===== src/rtl/matrix_mac_pkg.sv =====
// -----------------------------------------------------------------------------
// matrix_mac_pkg
//   Shared definitions for the parametrised matrix MAC engine: FSM state
//   encoding, default geometry constants and the k-counter width helper.
//   Optional feature macro used by the engine: MATRIX_MAC_SATURATE_EN.
// -----------------------------------------------------------------------------
package matrix_mac_pkg;

  typedef enum logic [1:0] {
    IDLE = 2'd0,
    RUN  = 2'd1,
    DONE = 2'd2
  } state_e;

  localparam int DATA_WIDTH_DEF = 8;
  localparam int DIM_DEF        = 4;
  localparam int ACC_WIDTH_DEF  = 24;
  localparam int K_WIDTH_DEF    = $clog2(DIM_DEF);

  // Width of the inner-product index counter for a given dimension.
  function automatic int k_width(input int dim);
    return (dim > 1) ? $clog2(dim) : 1;
  endfunction

endpackage


===== src/rtl/matrix_mac_engine_mac_cell.sv =====
// -----------------------------------------------------------------------------
// mac_cell
//   One accumulator element of the MAC array: signed multiply, sign-extend,
//   add onto the accumulator (or onto zero), optional saturation.
//   Saturation and the local overflow output exist only when
//   MATRIX_MAC_SATURATE_EN is defined; otherwise adds wrap.
// Ports:
//   clock, reset      rising-edge clock, synchronous active-low reset
//   step_i            perform one multiply-accumulate this edge
//   zero_base_i       use 0 instead of the accumulator as the addend
//   clear_i           zero the accumulator (priority over step_i)
//   a_i, b_i          signed operand elements
//   acc_o             accumulator value
//   ovf_o             this edge's update clamps (saturating build only)
// -----------------------------------------------------------------------------
module mac_cell
  import matrix_mac_pkg::*;
#(
  parameter int DATA_WIDTH = DATA_WIDTH_DEF,
  parameter int ACC_WIDTH  = ACC_WIDTH_DEF
) (
  input  logic                  clock,
  input  logic                  reset,
  input  logic                  step_i,
  input  logic                  zero_base_i,
  input  logic                  clear_i,
  input  logic [DATA_WIDTH-1:0] a_i,
  input  logic [DATA_WIDTH-1:0] b_i,
  output logic [ACC_WIDTH-1:0]  acc_o
`ifdef MATRIX_MAC_SATURATE_EN
  ,
  output logic                  ovf_o
`endif
);

  logic [ACC_WIDTH-1:0]          acc_q;
  logic [ACC_WIDTH-1:0]          acc_d;
  logic signed [2*DATA_WIDTH-1:0] prod;
  logic signed [ACC_WIDTH-1:0]   prod_ext;
  logic [ACC_WIDTH-1:0]          base;

  assign prod     = $signed(a_i) * $signed(b_i);
  assign prod_ext = ACC_WIDTH'(prod);
  assign base     = zero_base_i ? '0 : acc_q;

`ifdef MATRIX_MAC_SATURATE_EN
  localparam logic [ACC_WIDTH-1:0] ACC_MAX = {1'b0, {(ACC_WIDTH-1){1'b1}}};
  localparam logic [ACC_WIDTH-1:0] ACC_MIN = {1'b1, {(ACC_WIDTH-1){1'b0}}};

  // One guard bit: overflow shows up as the top two bits disagreeing.
  logic [ACC_WIDTH:0] sum_wide;
  logic               sat_hi;
  logic               sat_lo;

  assign sum_wide = {base[ACC_WIDTH-1], base} + {prod_ext[ACC_WIDTH-1], prod_ext};
  assign sat_hi   = !sum_wide[ACC_WIDTH] &&  sum_wide[ACC_WIDTH-1];
  assign sat_lo   =  sum_wide[ACC_WIDTH] && !sum_wide[ACC_WIDTH-1];
  assign acc_d    = sat_hi ? ACC_MAX : (sat_lo ? ACC_MIN : sum_wide[ACC_WIDTH-1:0]);
  assign ovf_o    = step_i && (sat_hi || sat_lo);
`else
  assign acc_d = base + prod_ext;
`endif

  // NOTE: accumulators are plain flops, not a RAM, so they take the reset;
  // sequential state is always written with non-blocking assignments.
  always_ff @(posedge clock) begin
    if (!reset) begin
      acc_q <= '0;
    end else if (clear_i) begin
      acc_q <= '0;
    end else if (step_i) begin
      acc_q <= acc_d;
    end
  end

  assign acc_o = acc_q;

endmodule


===== src/rtl/matrix_mac_engine.sv =====
// -----------------------------------------------------------------------------
// matrix_mac_engine
//   Computes C = A*B or C = C + A*B for DIM x DIM signed matrices using a
//   DIM x DIM array of mac_cell, one inner-product index k per enabled RUN
//   cycle. start/busy/done handshake, per-operation accumulate mode, stall
//   via enable, abort via clear.
//   Optional macro MATRIX_MAC_SATURATE_EN: saturating adds plus a sticky
//   overflow flag; without it adds wrap and overflow is tied low.
// Ports:
//   clock, reset          rising-edge clock, synchronous active-low reset
//   enable                advance permission while in RUN
//   clear                 zero accumulators, abort, return to IDLE
//   start, accumulate     begin an operation (IDLE only) and its mode
//   matrix_1, matrix_2    operands A and B, row-major packed
//   busy, done            high in RUN/DONE; one-cycle completion pulse
//   overflow              sticky saturation flag
//   result                accumulator array, row-major packed
// -----------------------------------------------------------------------------
module matrix_mac_engine
  import matrix_mac_pkg::*;
#(
  parameter int DATA_WIDTH = DATA_WIDTH_DEF,
  parameter int DIM        = DIM_DEF,
  parameter int ACC_WIDTH  = ACC_WIDTH_DEF
) (
  input  logic                              clock,
  input  logic                              reset,
  input  logic                              enable,
  input  logic                              clear,
  input  logic                              start,
  input  logic                              accumulate,
  input  logic [DIM*DIM*DATA_WIDTH-1:0]     matrix_1,
  input  logic [DIM*DIM*DATA_WIDTH-1:0]     matrix_2,
  output logic                              busy,
  output logic                              done,
  output logic                              overflow,
  output logic [DIM*DIM*ACC_WIDTH-1:0]      result
);

  localparam int             KW     = k_width(DIM);
  localparam logic [KW-1:0]  K_LAST = KW'(DIM - 1);

  state_e                          state_q;
  logic [KW-1:0]                   k_q;
  logic [DIM*DIM*DATA_WIDTH-1:0]   op_a_q;
  logic [DIM*DIM*DATA_WIDTH-1:0]   op_b_q;
  logic                            mode_q;   // 1 = accumulate onto result
  logic                            busy_q;
  logic                            done_q;

  // Control FSM with registered busy/done.
  always_ff @(posedge clock) begin
    if (!reset) begin
      state_q <= IDLE;
      k_q     <= '0;
      op_a_q  <= '0;
      op_b_q  <= '0;
      mode_q  <= 1'b0;
      busy_q  <= 1'b0;
      done_q  <= 1'b0;
    end else if (clear) begin
      state_q <= IDLE;
      k_q     <= '0;
      busy_q  <= 1'b0;
      done_q  <= 1'b0;
    end else begin
      case (state_q)
        IDLE: begin
          if (start) begin
            op_a_q  <= matrix_1;
            op_b_q  <= matrix_2;
            mode_q  <= accumulate;
            k_q     <= '0;
            state_q <= RUN;
            busy_q  <= 1'b1;
          end
        end
        RUN: begin
          if (enable) begin
            if (k_q == K_LAST) begin
              k_q     <= '0;
              state_q <= DONE;
              done_q  <= 1'b1;
            end else begin
              k_q <= k_q + KW'(1);
            end
          end
        end
        DONE: begin
          state_q <= IDLE;
          busy_q  <= 1'b0;
          done_q  <= 1'b0;
        end
        default: begin
          state_q <= IDLE;
          k_q     <= '0;
          busy_q  <= 1'b0;
          done_q  <= 1'b0;
        end
      endcase
    end
  end

  assign busy = busy_q;
  assign done = done_q;

  // Cell controls: update only on an enabled RUN edge that is not a clear;
  // overwrite mode replaces the old value on the first (k=0) update.
  logic step;
  logic zero_base;

  assign step      = (state_q == RUN) && enable && !clear;
  assign zero_base = !mode_q && (k_q == '0);

  // Column k of A feeds row i; row k of B feeds column j.
  logic [DATA_WIDTH-1:0] a_sel [DIM];
  logic [DATA_WIDTH-1:0] b_sel [DIM];

  for (genvar n = 0; n < DIM; n++) begin : g_sel
    assign a_sel[n] = op_a_q[(n*DIM + int'(k_q))*DATA_WIDTH +: DATA_WIDTH];
    assign b_sel[n] = op_b_q[(int'(k_q)*DIM + n)*DATA_WIDTH +: DATA_WIDTH];
  end

`ifdef MATRIX_MAC_SATURATE_EN
  logic [DIM*DIM-1:0] cell_ovf;
`endif

  for (genvar i = 0; i < DIM; i++) begin : g_row
    for (genvar j = 0; j < DIM; j++) begin : g_col
      mac_cell #(
        .DATA_WIDTH (DATA_WIDTH),
        .ACC_WIDTH  (ACC_WIDTH)
      ) u_cell (
        .clock       (clock),
        .reset       (reset),
        .step_i      (step),
        .zero_base_i (zero_base),
        .clear_i     (clear),
        .a_i         (a_sel[i]),
        .b_i         (b_sel[j]),
        .acc_o       (result[(i*DIM + j)*ACC_WIDTH +: ACC_WIDTH])
`ifdef MATRIX_MAC_SATURATE_EN
        ,
        .ovf_o       (cell_ovf[i*DIM + j])
`endif
      );
    end
  end

`ifdef MATRIX_MAC_SATURATE_EN
  // Sticky until reset, clear, or a new overwrite operation is accepted.
  logic overflow_q;

  always_ff @(posedge clock) begin
    if (!reset) begin
      overflow_q <= 1'b0;
    end else if (clear) begin
      overflow_q <= 1'b0;
    end else if ((state_q == IDLE) && start && !accumulate) begin
      overflow_q <= 1'b0;
    end else if (|cell_ovf) begin
      overflow_q <= 1'b1;
    end
  end

  assign overflow = overflow_q;
`else
  assign overflow = 1'b0;
`endif

endmodule


===== config.mk =====
export PLATFORM = asap7
export DESIGN_NAME = matrix_mac_engine
export DESIGN_NICKNAME = d
export VERILOG_FILES = /design/src/rtl/matrix_mac_pkg.sv /design/src/rtl/matrix_mac_engine_mac_cell.sv /design/src/rtl/matrix_mac_engine.sv
export SDC_FILE = /design/constraint.sdc
export NUM_CORES = 2
export LEC_CHECK = 0
export BUFFER_PORTS_ARGS = -buffer_cell BUFx2_ASAP7_75t_R
export CAP_MARGIN = 0
export CORE_MARGIN = 1.2
export CORE_UTILIZATION = 60
export CORNER = WC
export CTS_BUF_LIST = BUFx16f_ASAP7_75t_R
export DETAILED_ROUTE_END_ITERATION = 16
export PLACE_DENSITY = 0.84
export SETUP_SLACK_MARGIN = 20.0
export SLEW_MARGIN = 20
export SYNTH_ARGS = -nofsm -noshare
export SYNTH_HDL_FRONTEND = slang
export SYNTH_HIERARCHICAL = 1
export SYNTH_MINIMUM_KEEP_SIZE = 0
export SYNTH_SLANG_ARGS = --single-unit

===== constraint.sdc =====
# times in ps, capacitances in fF
create_clock -name clock -period 5320 [get_ports clock]
set_input_delay 1596 -clock clock [delete_from_list [all_inputs] [get_ports clock]]
set_output_delay 1596 -clock clock [all_outputs]
set_load 2 [all_outputs]

# After elaboration in Yosys (flattened, before gate mapping)
# Index checks and enable logic that the tools add are counted.
# op_classes
n_addsub	23
n_mul	16
eq_ne	6
shifts	8
muxes	29
bitwise	5
reduce_logical	13
# op_table
operator	count
indexed part select 128 x 9 -> 8 bit	5
adder 24 bit	16
two-way mux 24 bit	16
multiplier 8 x 8 -> 16 bit	16
indexed part select 128 x 8 -> 8 bit	2
indexed part select 128 x 6 -> 8 bit	1
two-way mux 2 bit	6
AND reduction 3 bit	4
adder 4 x 2 -> 5 bit (first input constant)	2
adder 4 x 2 -> 5 bit (second input constant)	2
!= test 2 bit (second input constant)	3
case mux 2 bit (3 select lines)	1
adder 4 x 1 -> 5 bit (second input constant)	1
inverter 1 bit	5
adder 3 x 2 -> 4 bit (first input constant)	1
equality test 2 bit (second input constant)	2
zero test 2 bit	2
case mux 1 bit (2 select lines)	2
case mux 2 bit (2 select lines)	1
logical AND 1 bit	3
two-way mux 1 bit	3
adder 2 x 1 -> 2 bit (second input constant)	1
equality test 2 x 1 -> 1 bit (second input constant)	1
zero test 1 bit	2
other kinds (2)	2
# word_totals
reg_bits	647
wordCells	123

# Logic depth before layout (Yosys ltp)
# logic_depth
depth_word	4
ltp_mapped	35

# Cells and area by module
# The synthesis kept the hierarchy.
# by_module_without_submodules
mod	n_inst	cells_per_inst	area_per_inst_um2	seq_area_each_um2
mac_cell at g_row[2].g_col[0].u_cell ...	7	648	73.498	6.998
mac_cell at g_row[0].g_col[0].u_cell ...	3	695	77.901	6.998
mac_cell at g_row[1].g_col[0].u_cell ...	3	687	77.245	6.998
matrix_mac_engine	1	1802	204.105	76.691
mac_cell at g_row[0].g_col[1].u_cell	1	667	76.093	6.998
mac_cell at g_row[1].g_col[3].u_cell	1	671	75.787	6.998
mac_cell at g_row[3].g_col[3].u_cell	1	648	73.483	6.998

# Worst setup path before layout
# OpenSTA, ideal clock, no wires.
# synth_timing
path_kind	input port to flip-flop
startpoint	input port clear
endpoint	register g_row[2].g_col[0].u_cell.acc_q[13]
arrival_time_ps	2020.6
t_required_ps	5292.4
setup_slack_ps	3271.8
path_stages	10
n_path_buf	5
cell_sequence	BUFx2 > BUFx2 > INVx1 > AND2x2 > BUFx2 > INVx1 > BUFx6f > NAND2x1 > OA211x2 > BUFx2
# synth_via
elab_chain_len	2
elab_cells_between_ends	3
cone_classes	3 x reduce/logical
# synth_rtl
element	line	rtl
from (decl)	matrix_mac_engine.sv:29	input logic clear,
zero test 1 bit	matrix_mac_engine.sv:112	assign step = (state_q == RUN) && enable && !clear;
logical AND 1 bit	matrix_mac_engine.sv:112	
net step	matrix_mac_engine.sv:109	logic step;
to (signal assigned)	matrix_mac_engine_mac_cell.sv:68	acc_q <= '0;
to (signal assigned)	matrix_mac_engine_mac_cell.sv:70	acc_q <= '0;
to (signal assigned)	matrix_mac_engine_mac_cell.sv:72	acc_q <= acc_d;
to (decl)	matrix_mac_engine_mac_cell.sv:36	logic [ACC_WIDTH-1:0] acc_q;
# The timed path passes the listed nets, and every way through them passes these cells.
# A chain may end at the register's enable or synchronous reset.

# Worst setup path in the final report
# layout_timing
startpoint	input port clear
endpoint	register g_row[2].g_col[1].u_cell.acc_q[22]
# layout_via
elab_chain_len	2
elab_cells_between_ends	3
cone_classes	3 x reduce/logical
# layout_rtl
element	line
zero test 1 bit	matrix_mac_engine.sv:112
logical AND 1 bit	matrix_mac_engine.sv:112
net step	matrix_mac_engine.sv:109
to (signal assigned)	matrix_mac_engine_mac_cell.sv:68
to (signal assigned)	matrix_mac_engine_mac_cell.sv:70
to (signal assigned)	matrix_mac_engine_mac_cell.sv:72
to (decl)	matrix_mac_engine_mac_cell.sv:36
# The timed path passes the listed nets, and every way through them passes these cells.

==> metrics.yaml <==
globalRouteTotalUtil_pct: 14.4
critical_path.slowest_cell: "BUFx5"
wl_m2_um: 10600
path_depth: 14
dr_total_vias: 105000
clock_sinks: 647
critPathLaunchType: "primary input"
m4_wirelength_um: 4140
drive_above_1_share_pct: 41.0
synth-compound-area-share_pct: 23.5
wirelength_um: 32400
outcome: "finished, final reports clean"
cts_root_buffer: "BUFx16f"
async_reset_ff_share_pct: 0
synth-seq-cells: 647
finalHoldViolations: 0
clkLatencyLatePin_ps: 130
io_buffers: 647
diodes: 0
slew-limit-headroom_pct: 16.1
cts_inserted_buffers: 43
grt_max_degree: 120
cts_max_level: 2
endpoint_kind: "flop"
routabilityCongestion: 0.601
wl_m3_um: 16500
n_fill_cell: 11300
hp-class: "flop to flop"
holdBufCountCts: 0
crit_required_ps: 5429
rsz0062_at_grt: "false"
crit_fanout: 67
fin_crit_sh_pct: 49.9
cp_num_buf_inv: 9
route.antenna.remaining_nets: 0
globalRoute.totalOverflow: 0
dieWidth_um: 50.9
yosys.area_share.xor_xnor_pct: 11.0
grt_pass1_wl_um: 50000
regToRegEndpoint: "g_row[0].g_col[3].u_cell/acc_o[23]"
criticalPathCategory: "primary input to flop"
crit_start: "clear"
cts_buffer_depth: 3
ys.flop_type: "DFFHQNx1"
ys_types: 59
cts_tree: "done"
cpMostUsedCell: "BUFx5"
syn_inst: 12500
layout_common_cells: "INVx1, AND2x2, BUFx2, NAND2x1, OA211x2"
cts_resized: 0
fin_skew_ps: 19.0
area_growth_syn_to_layout_pct: -0.0255
nets: 13200
period_minus_slack_ps: 2657
yosys_warnings: 48
slew_violations: 0
initial_core_util_pct: 60.6
power_leakage_uw: 19.5
avgSynthCellArea_um2: 0.113
slowest_delay_ps: 129
hold_slack_ps: 109
crit_end: "g_row[2].g_col[1].u_cell/acc_o[22]"
critPathTopFamily: "buffers and inverters"
die_h_um: 50.9
drtIter0Drc: 2946
power_density_mw_per_mm2: 317
final_core_util_pct: 60.6
cts_setup_buffers: 0
core_area_mm2: 0.00233
worst_slack_ps: 2663
maxCapViolations: 0
syn_nets: 13500
grt_pass1_vias: 97100
place_ws_ps: 2598
r2r-start: "k_q[0]"
vias_per_cell: 8.32
p_clk_share_pct: 22.1
arrival_ps: 2766
ys_seq_area_share_pct: 13.4
tightestPinTransition_ps: 269
wl_per_cell_um: 2.56
synth_comb_area_leader: "simple AND/OR/NAND/NOR gates"
io_pins: 649
drc: 0
synthSimpleGateAreaFrac_pct: 24.8
layout_commonest_cell: "INVx1"
p_seq_share_pct: 27.4
final.setup.tns_ps: 0
netlist_area_mm2: 0.00141
r2r_slack_ps: 3105
die-area_mm2: 0.00259
dp_hpwl_um: 25000
num_rows: 178
fmax_mhz: 376
p_comb_share_pct: 50.5
hold_depth: 2
clk_pin_slew_worst_paths_ps: 23
switchingPower_uw: 167
p_int_uw: 260
r2r_cells: 30
ir_worst_vdd_mv: 0.274
setup_violations: 0
swShare_pct: 37.4
path_cells: "BUFx8 > INVx1 > AND2x2 > BUFx5 > BUFx5 > BUFx5 > BUFx5 > BUFx16f > BUFx16f > INVx1 > OR3x1 > NOR2x1 > OR3x1 > AOI21x1"
drtPass1Iterations: 8
synth_adder_area_share_pct: 13.5
==> cell families (layout without fill, tap and decap cells) <==
kind of cell | Yosys count | in the layout
adder cells (fa/ha/maj) | 1001 | 1001
buffers and inverters | 3270 | 2980
other | 1 | 1
AO/OA/AOI/OAI | 2772 | 2772
flip-flops | 647 | 647
AND/OR/NAND/NOR | 3816 | 3816
XOR/XNOR | 963 | 963
==> area by class of cell <==
cell class / instances / area (um2) / area share, %
multi-input combinational: 8552 / 1030 / 72.9
tap: 446 / 13.0 / 0.923
sequential: 647 / 189 / 13.4
tie: 1 / 0.0437 / 0.00310
clock inverter: 33 / 4.64 / 0.329
timing repair buffer: 985 / 77.3 / 5.49
clock buffer: 46 / 14.8 / 1.05
inverter: 1916 / 83.9 / 5.95
==> power groups by stage <==
stage                     sequential [uW]  combinational [uW]  clock (uW)
after global routing                  122                 233         103
final                                 122                 225        98.6
after detailed placement              126                 221           0
after global placement                126                 214           0
after floorplan                       125                 209           0
after CTS                             122                 221        98.9
==> worst min-delay path: stages (launching register included) <==
cell	delay [ps]
DFFHQNx1	73
INVx1	20
OA21x2	37
==> how the worst min path moves through the flow <==
stage	startpoint	end	slack, ps
after floorplan	g_row[0].g_col[1].u_cell/acc_o[23]	g_row[0].g_col[1].u_cell/acc_o[23]	104
after global placement	done	done	108
after detailed placement	done	done	110
after CTS	done	done	111
after global routing	done	done	115
final	done	done	109
==> metrics by stage <==
step	area, um2	instances	total power [uW]
after floorplan	1410	12500	334
after global placement	1370	12400	340
after detailed placement	1380	12500	347
after CTS	1400	12500	442
after global routing	1410	12600	458
final	1410	12600	446
==> synth_stat cells (all sizes together), types with 84 or more instances <==
cell type / number / area share, %
OAI22: 118 / 1.2
XOR2: 313 / 3.6
OA21: 473 / 3.4
FA: 816 / 12
INV: 1916 / 5.9
NOR2: 563 / 3.5
OR2: 226 / 1.4
DFFHQN: 647 / 13
NAND2: 861 / 5.4
BUF: 1354 / 7.9
XNOR2: 650 / 7.4
AND3: 236 / 1.5
AND4: 150 / 1.1
AO21: 508 / 3.2
OA211: 823 / 6.8
OAI21: 166 / 1.4
AOI22: 84 / 0.87
AND2: 1008 / 6.3
OR4: 112 / 0.82
AOI21: 149 / 1.2
OR3: 507 / 3.2
AO221: 103 / 1.1
MAJ: 185 / 1.7
==> metal layers <==
layer | share of wire [%] | global-route usage, % | up-vias
M3 | 51 | 30.9 | 8012
M2 | 33 | 32.9 | 58100
M6 | 0.043 | 0 | 0
M4 | 13 | 3.39 | 783
M5 | 3.3 | 2.78 | 13
M1 | - | - | 38100
M7 | 0 | 0.00212 | -
==> flip-flops by register name, summed over array words and instances (netlist names) <==
name	cells
done	1
op_b_q	128
op_a_q	128
state_q	2
mode_q	1
g_row.g_col.u_cell/acc_o	384
k_q	2
busy	1
No activity file was read; power rests on OpenSTA's default activity.
